## src/rtl/ssd_capture.sv

```systemverilog
// ssd_capture: receive side of the multiplexed 7-segment bus. Waits for each
// digit's pattern to settle, decodes it back to a nibble, assembles a full
// multi-digit word and offers it on a valid/ready output.
module ssd_capture #(
  parameter int DIGITS     = 4,
  parameter int STABLE_CYC = 4
) (
  input  logic                  clk,
  input  logic                  rst_n,
  input  logic [6:0]            seg_in,
  input  logic [DIGITS-1:0]     an_in,
  output logic [4*DIGITS-1:0]   word_out,
  output logic [DIGITS-1:0]     bad_out,
  output logic                  out_valid,
  input  logic                  out_ready,
  output logic                  overrun
);
  localparam int CW = $clog2(STABLE_CYC + 1);
  localparam int IW = $clog2(DIGITS);

  typedef enum logic {SYNC, COLLECT} state_t;

  // Active-low one-hot: exactly one anode pulled low.
  function automatic logic onehot_low(input logic [DIGITS-1:0] an);
    logic [DIGITS-1:0] x;
    x = ~an;
    return (x != '0) && ((x & (x - DIGITS'(1))) == '0);
  endfunction

  // Returns {bad, nibble}; unknown patterns (blank included) give nibble 0.
  function automatic logic [4:0] decode(input logic [6:0] s);
    case (s)
      7'h40: return 5'h00;  7'h79: return 5'h01;
      7'h24: return 5'h02;  7'h30: return 5'h03;
      7'h19: return 5'h04;  7'h12: return 5'h05;
      7'h02: return 5'h06;  7'h78: return 5'h07;
      7'h00: return 5'h08;  7'h10: return 5'h09;
      7'h08: return 5'h0A;  7'h03: return 5'h0B;
      7'h46: return 5'h0C;  7'h21: return 5'h0D;
      7'h06: return 5'h0E;  7'h0E: return 5'h0F;
      default: return 5'h10;
    endcase
  endfunction

  logic [DIGITS-1:0] samp_an;
  logic [6:0]        samp_seg;
  logic [CW-1:0]     cnt, cnt_nxt;
  logic              same, capture;
  logic [IW-1:0]     pin_idx;

  // The counter is evaluated against the value about to enter samp, so the
  // capture lands on the same edge that the counter reaches STABLE_CYC.
  assign same = ({an_in, seg_in} == {samp_an, samp_seg});

  // Stability run length, saturating so a held digit captures only once.
  always_comb begin
    cnt_nxt = CW'(1);
    if (same) cnt_nxt = (cnt == CW'(STABLE_CYC)) ? cnt : cnt + CW'(1);
  end

  assign capture = (cnt_nxt == CW'(STABLE_CYC)) && (cnt != CW'(STABLE_CYC)) &&
                   onehot_low(an_in);

  // Position of the low anode (only meaningful when one-hot).
  always_comb begin
    pin_idx = '0;
    for (int i = 0; i < DIGITS; i++)
      if (!an_in[i]) pin_idx = IW'(i);
  end

  // Input sample register and stability counter.
  always_ff @(posedge clk) begin
    if (!rst_n) begin
      samp_an  <= '1;
      samp_seg <= 7'h7F;
      cnt      <= '0;
    end else begin
      samp_an  <= an_in;
      samp_seg <= seg_in;
      cnt      <= cnt_nxt;
    end
  end

  logic          cap_vld;
  logic [IW-1:0] cap_idx;
  logic [6:0]    cap_seg;

  // Capture event register: which digit settled and on what pattern.
  always_ff @(posedge clk) begin
    if (!rst_n) begin
      cap_vld <= 1'b0;
      cap_idx <= '0;
      cap_seg <= 7'h7F;
    end else begin
      cap_vld <= capture;
      cap_idx <= pin_idx;
      cap_seg <= samp_seg_nxt();
    end
  end

  function automatic logic [6:0] samp_seg_nxt();
    return seg_in;
  endfunction

  state_t              state;
  logic [4*DIGITS-1:0] shadow_word, shadow_word_nxt;
  logic [DIGITS-1:0]   shadow_bad, shadow_bad_nxt;
  logic [DIGITS-1:0]   seen, seen_nxt;
  logic                cap_bad, complete, take;
  logic [3:0]          cap_nib;

  // Shadow update and frame-completion detect; SYNC only accepts digit 0.
  always_comb begin
    {cap_bad, cap_nib} = decode(cap_seg);
    shadow_word_nxt = shadow_word;
    shadow_bad_nxt  = shadow_bad;
    seen_nxt        = seen;
    complete        = 1'b0;
    take            = cap_vld && ((state == COLLECT) || (cap_idx == '0));
    if (take) begin
      shadow_word_nxt[cap_idx*4 +: 4] = cap_nib;
      shadow_bad_nxt[cap_idx]         = cap_bad;
      seen_nxt = (state == SYNC) ? DIGITS'(1) : (seen | (DIGITS'(1) << cap_idx));
      if (&seen_nxt) begin
        complete = 1'b1;
        seen_nxt = '0;
      end
    end
  end

  // Frame FSM with registered word/valid/overrun outputs.
  always_ff @(posedge clk) begin
    if (!rst_n) begin
      state       <= SYNC;
      seen        <= '0;
      shadow_word <= '0;
      shadow_bad  <= '0;
      word_out    <= '0;
      bad_out     <= '0;
      out_valid   <= 1'b0;
      overrun     <= 1'b0;
    end else begin
      shadow_word <= shadow_word_nxt;
      shadow_bad  <= shadow_bad_nxt;
      seen        <= seen_nxt;
      if (take) state <= COLLECT;
      if (complete) begin
        if (!out_valid || out_ready) begin
          word_out  <= shadow_word_nxt;
          bad_out   <= shadow_bad_nxt;
          out_valid <= 1'b1;
        end else begin
          overrun   <= 1'b1;
        end
      end else if (out_valid && out_ready) begin
        out_valid <= 1'b0;
      end
    end
  end
endmodule

```

## config.mk

```make
export PLATFORM = asap7
export DESIGN_NAME = ssd_capture
export DESIGN_NICKNAME = d
export VERILOG_FILES = /design/src/rtl/ssd_capture.sv
export SDC_FILE = /design/constraint.sdc
export NUM_CORES = 1
export LEC_CHECK = 0
export ABC_AREA = 1
export BUFFER_PORTS_ARGS = -buffer_cell BUFx2_ASAP7_75t_R
export CORE_ASPECT_RATIO = 0.6
export CORE_MARGIN = 1
export CORE_UTILIZATION = 47
export CORNER = WC
export CTS_CLUSTER_DIAMETER = 20
export DETAILED_ROUTE_END_ITERATION = 10
export PLACE_DENSITY_LB_ADDON = 0.2
export SYNTH_ARGS = -nofsm -noshare
export SYNTH_HDL_FRONTEND = slang
export SYNTH_SLANG_ARGS = --single-unit
```

## constraint.sdc

```tcl
# times in ps, capacitances in fF
create_clock -name clk -period 690 [get_ports clk]
set_input_delay 69 -clock clk [delete_from_list [all_inputs] [get_ports clk]]
set_output_delay 69 -clock clk [all_outputs]
set_load 0.5 [all_outputs]
```

# --- After elaboration in Yosys (flattened, before gate mapping) ---
# Index checks and enable logic that the tools add are counted.
classes:
  n_reduce_logical: 18
  n_mux: 19
  n_bitwise: 4
  add_sub_neg: 3
  n_shift: 3
  eq_ne: 20
  magnitude_cmp: 2
ops:
  columns: ["operator", "n"]
  rows:
  - ["case mux 5 bit (16 select lines)", 1]
  - ["negator 4 -> 34 bit", 1]
  - ["variable shift 4 x 34 -> 16 bit (first input constant)", 1]
  - ["indexed part select 4 x 34 -> 16 bit", 1]
  - ["equality test 7 bit (second input constant)", 4]
  - ["equality test 7 x 5 -> 1 bit (second input constant)", 3]
  - ["equality test 7 x 6 -> 1 bit (second input constant)", 3]
  - ["bitwise mux 16 bit", 1]
  - ["2-to-1 mux 16 bit", 1]
  - ["equality test 7 x 2 -> 1 bit (second input constant)", 2]
  - ["equality test 7 x 4 -> 1 bit (second input constant)", 2]
  - ["2-to-1 mux 4 bit", 3]
  - ["equality test 11 bit", 1]
  - ["equality test 7 x 3 -> 1 bit (second input constant)", 1]
  - ["logical NOT 7 bit", 1]
  - ["2-to-1 mux 1 bit", 7]
  - ["equality test 3 bit (second input constant)", 2]
  - ["logical AND 1 bit", 6]
  - ["2-to-1 mux 3 bit", 2]
  - ["AND reduction 2 bit", 3]
  - ["AND 4 bit", 1]
  - ["bitwise mux 4 bit", 1]
  - ["logical NOT 4 bit", 1]
  - ["2-to-1 mux 2 bit", 2]
  - ["17 further kinds", 18]
totals:
  word_cells: 82
  in_bits: 14
  out_inout_bits: 22
  ff_bits: 64

# --- Logic depth before layout (Yosys ltp) ---
logic_depth:
  word_depth: 8
  mapped_depth: 11
  depth_no_buf: 10

# --- Least setup slack after synthesis ---
# OpenSTA, ideal clock, no wires.
synth_timing:
  path_kind: "reg2reg"
  start: "reg cap_seg[3]"
  end: "reg bad_out[0]"
  synth_period_minus_slack_ps: 383.7
  stages_incl_launch_ff: 10
  n_path_buf: 0
  required_ps: 660.1
  setup_slack_ps: 306.3
  t_arrival_ps: 353.8
  setup_time_ps: 29.9
  cell_sequence: "DFFHQNx1 INVx3 NOR2x1 NAND2x1 NOR2x2 NOR3x2 NAND2x2 OAI21x1 NAND2x2 AOI21x1"
synth_between:
  elab_chain_cells: 4
  word_cells_on_any_way: 19
  cone_classes: "eq/ne (15); mux (3); reduce/logical (1)"
synth_rtl:
  columns: ["item", "line_no", "source"]
  rows:
  - ["start, declared", "86", "logic [6:0] cap_seg;"]
  - ["start signal, assigned", "97", "cap_seg <= samp_seg_nxt();"]
  - ["equality test 7 x 4 -> 1 bit, or another cell as far along", "32", "case (s)"]
  - ["case mux 5 bit (16 select lines) *", "32", null]
  - ["bitwise mux 4 bit *", "122", "shadow_bad_nxt[cap_idx] = cap_bad;"]
  - ["2-to-1 mux 4 bit *", "120", "if (take) begin"]
  - ["end signal, assigned", "150", "bad_out <= shadow_bad_nxt;"]
  - ["end, declared", "13", "output logic [DIGITS-1:0] bad_out,"]
# Every way passes the cells marked *; elsewhere a longest branch is shown, timed or not.
# A chain may end at the register's enable or synchronous reset.

# --- Worst setup path in the final report ---
layout_timing:
  start: "reg cap_idx[1]"
  end: "reg word_out[15]"
layout_between:
  elab_chain_cells: 7
  word_cells_on_any_way: 15
  cone_classes: "add/sub (1); shift (3); mux (5); bitwise (1); reduce/logical (5)"
layout_rtl:
  columns: ["item", "line_no", "source"]
  rows:
  - ["start, declared", "85", "logic [IW-1:0] cap_idx;"]
  - ["start signal, assigned", "96", "cap_idx <= pin_idx;"]
  - ["branches (longest 7 deep; another with negator 4 -> 34 bit)", null, null]
  - ["end signal, assigned", "149", "word_out <= shadow_word_nxt;"]
  - ["end, declared", "12", "output logic [4*DIGITS-1:0] word_out,"]
# Several ways; the timed one is not identified.

==> out/qor.yml <==
stdcell_count: 463
worst_r2r_path_depth: 8
max_cap_violations: 0
drt_drc_violations_left: 0
routabilityCongestion: 0.5511
synth-seq-cells: 64
final_setup_violation_count: 0
synth_area_per_cell_um2: 0.1358
filler_cell_count: 527
crit_path_start: "cap_idx[1]"
timing_worst_setup_path_type: "reg -> reg"
timing_max_transition_violations_final: 0
clock_tree.root_cell: "BUFx4_ASAP7_75t_R"
antenna_cells: 0
port_buffers: 35
floorplan.initialDensity_pct: 48.36
finalCoreUtilization_pct: 52.53
worstHoldEndpoint: "cap_seg[0]"
worst_r2r_endpoint: "word_out[15]"
fin_worst_skew_ps: 5.890
final_hold_viol_count: 0
worst_ir_drop_vdd_uv: 947.8
leakagePower_nw: 662.2
power_density_mw_per_mm2: 3232
rsz0062_at_grt: "false"
final_nets: 414
wl_m3_um: 324
drt-wirelength-per-cell_um: 1.646
arrival_ps: 538
drive_above_1_share_pct: 31.36
path_clk_slew_ps: 32
max_layer_used: "M5"
final_worst_path_period_share_pct: 68.56
path_class_of_the_lowest_slack_min_delay_path: "in -> reg"
route.detailed.vias_per_inst: 6.292
yosysWarningCount: 1
worstHoldStart: "seg_in[0]"
post_cts_resize_count: 0
detailedRoute.firstIterationViolations: 33
syn_inst: 372
placement_rows: 29
die-height_um: 10.03
hold-path-cell-count: 3
grt_pass1_wl_um: 1293
drt_pass_1_iters: 3
synth.top_cell.area_share_pct: 36.95
total_number_of_clock_tree_sinks: 64
num_cts_buffers: 9
worst_slack_ps: 217.0
m4RoutedLength_um: 45
syn_nets: 386
fin_setup_tns_ps: 0
power.total_uw: 177.3
clk_latency_ps: 90
tritoncts: "built"
grt_remaining_overflow: 0
ctsHoldBuffers: 0
cts_setup_buffers: 0
pin_count: 36
areaGrowthSynthToFinish_pct: 8.632
critical_path_sink_type: "flip-flop"
critical_path_peak_fanout: 40
htreeDepth: 3
synth_top_cell_by_area: "DFFHQNx1_ASAP7_75t_R"
die-area_um2: 154.3
run_status: "complete, no violations"
core_area_um2: 104.4
slew_at_the_pin_closest_to_its_max_slew_limit_ps: 248.1
detailed_place_hpwl_um: 590.7
grt_start_max_net_pins: 41
mappedNetlistArea_um2: 50.51
num_vias: 2913
number_of_global_route_vias_before_repair: 2788
detail_route.wirelength.m2_um: 369
dp_worst_setup_slack_ps: 223.0
post_synth_main_area_contributors: "DFFHQNx1_ASAP7_75t_R 37%, AOI21x1_ASAP7_75t_R 8.8%, NOR2x1_ASAP7_75t_R 8.1%"
period_minus_slack_ps: 473.0
slew_headroom_pct: 22.47
place.detailed.instances: 447
floorplan.die.width_um: 15.38
route.antenna.remaining_nets: 0
r2r_slack_ps: 217
setup.worst_path.start_class: "flip-flop"
postRouteWirelength_um: 762
critical_path_required_ps: 755
yosysSeqAreaShare_pct: 36.95
fmax_mhz: 2114
clk_path_buf_depth: 2
regToRegStartpoint: "cap_idx[1]"
grt_use_total_pct: 6.691
netlist-cell-type-count: 35
## through the flow
stage          area [µm²]  hold WS [ps]
2_1_floorplan       50.51         78.61
3_3_place_gp        52.74         91.48
3_5_place_dp        52.74         90.96
4_1_cts             54.86         9.257
5_1_grt             54.86         8.156
6_report            54.86         11.61
## Yosys cell counts
| cell | count |
|---|---|
| AND2x4_ASAP7_75t_R | 3 |
| INVx2_ASAP7_75t_R | 4 |
| INVx3_ASAP7_75t_R | 2 |
| AOI22x1_ASAP7_75t_R | 4 |
| NAND3x1_ASAP7_75t_R | 6 |
| AO21x1_ASAP7_75t_R | 11 |
| BUFx12f_ASAP7_75t_R | 2 |
| OA211x2_ASAP7_75t_R | 1 |
| AND3x4_ASAP7_75t_R | 1 |
| AND4x1_ASAP7_75t_R | 2 |
| NAND2x1_ASAP7_75t_R | 26 |
| BUFx6f_ASAP7_75t_R | 4 |
| BUFx2_ASAP7_75t_R | 10 |
| INVx1_ASAP7_75t_R | 42 |
| OR3x1_ASAP7_75t_R | 1 |
| NAND3x2_ASAP7_75t_R | 2 |
| INVx4_ASAP7_75t_R | 1 |
| DFFHQNx1_ASAP7_75t_R | 64 |
| OA21x2_ASAP7_75t_R | 5 |
| BUFx3_ASAP7_75t_R | 4 |
| NOR2x2_ASAP7_75t_R | 15 |
| OAI21x1_ASAP7_75t_R | 27 |
| NOR3x1_ASAP7_75t_R | 3 |
| AND3x1_ASAP7_75t_R | 6 |
| AND2x2_ASAP7_75t_R | 6 |
| NOR3x2_ASAP7_75t_R | 1 |
| AOI21x1_ASAP7_75t_R | 38 |
| AOI211x1_ASAP7_75t_R | 2 |
| NAND2x2_ASAP7_75t_R | 15 |
| NOR2x1_ASAP7_75t_R | 47 |
| OA22x2_ASAP7_75t_R | 1 |
| INVx8_ASAP7_75t_R | 1 |
| OR2x2_ASAP7_75t_R | 7 |
| XOR2x2_ASAP7_75t_R | 7 |
| XNOR2x2_ASAP7_75t_R | 1 |
## critical path, stage by stage (launching register included)
cell,delay [ps]
DFFHQNx1_ASAP7_75t_R,107
INVx2_ASAP7_75t_R,30
NAND2x2_ASAP7_75t_R,22
AOI21x1_ASAP7_75t_R,40
NAND3x2_ASAP7_75t_R,32
NOR3x1_ASAP7_75t_R,20
BUFx3_ASAP7_75t_R,111
OAI21x1_ASAP7_75t_R,43
AOI21x1_ASAP7_75t_R,26
## cells in the final DEF (no fill, tap or decap), types with 2 or more instances in the layout
master                netlist  layout
AND3x1_ASAP7_75t_R          6       6
INVx3_ASAP7_75t_R           2       3
BUFx10_ASAP7_75t_R          0       2
AND4x1_ASAP7_75t_R          2       2
AND2x2_ASAP7_75t_R          6       6
AOI22x1_ASAP7_75t_R         4       4
NOR3x1_ASAP7_75t_R          3       3
AND2x4_ASAP7_75t_R          3       3
NAND2x1_ASAP7_75t_R        26      26
NOR2x1_ASAP7_75t_R         47      47
OA21x2_ASAP7_75t_R          5       5
AOI21x1_ASAP7_75t_R        38      38
AO21x1_ASAP7_75t_R         11      11
INVx1_ASAP7_75t_R          42      41
XOR2x2_ASAP7_75t_R          7       7
NAND2x2_ASAP7_75t_R        15      15
OR2x2_ASAP7_75t_R           7       7
BUFx4_ASAP7_75t_R           0       9
INVx2_ASAP7_75t_R           4       5
DFFHQNx1_ASAP7_75t_R       64      64
OAI21x1_ASAP7_75t_R        27      27
NAND3x1_ASAP7_75t_R         6       6
NAND3x2_ASAP7_75t_R         2       2
BUFx2_ASAP7_75t_R          10      37
NOR2x2_ASAP7_75t_R         15      15
AOI211x1_ASAP7_75t_R        2       2
## logic make-up (layout without fill, tap and decap cells)
logic type | Yosys count | in the layout | share of synthesized area [%]
and+or+nand+nor | 141 | 141 | 31.03
AOI/OAI and AO/OA | 89 | 89 | 20.29
buffers and inverters | 70 | 103 | 9.180
DFF | 64 | 64 | 36.95
xor gates and xnor gates | 8 | 8 | 2.540
## sequential cells by signal, summed over array words and instances (netlist names)
register,count
word_out,16
shadow_word,16
state,1
cap_idx,2
cap_seg,7
shadow_bad,4
cap_vld,1
overrun,1
cnt,3
samp_an,4
out_valid,1
seen,4
bad_out,4
## per-layer routing
metal,up-vias,global-route usage [%]
M7,-,0
M6,0,0
M5,0,1.961
M4,31,2.945
M3,89,11.06
M2,1570,16.99
M1,1223,-
## worst max path at each step
stage / depth (start not counted) / end / slack [ps]
2_1_floorplan: 9 / bad_out[0] / 306
3_3_place_gp: 7 / word_out[11] / 237
3_5_place_dp: 8 / word_out[15] / 223
4_1_cts: 8 / word_out[15] / 220
5_1_grt: 8 / word_out[11] / 197
6_report: 8 / word_out[15] / 217
## where the power goes
part | switching, mW | internal [mW] | total, mW | leakage, nW
Clock | 0.0317 | 0.0435 | 0.0753 | 38.9
Sequential | 0.00230 | 0.0867 | 0.0892 | 170
Combinational | 0.00734 | 0.00507 | 0.0129 | 453
Total | 0.0414 | 0.135 | 0.177 | 662
## final cells by class
cell class                 instances  area, µm²  area share (%)
inverter                          50      2.464           4.491
timing repair buffer              37      2.712           4.943
multi-input combinational        238      27.21           49.59
clock inverter                     2     0.1750          0.3189
clock buffer                      14      1.954           3.561
sequential                        64      18.66           34.02
tap                               58      1.691           3.083
No activity file was read; power rests on OpenSTA's default activity.
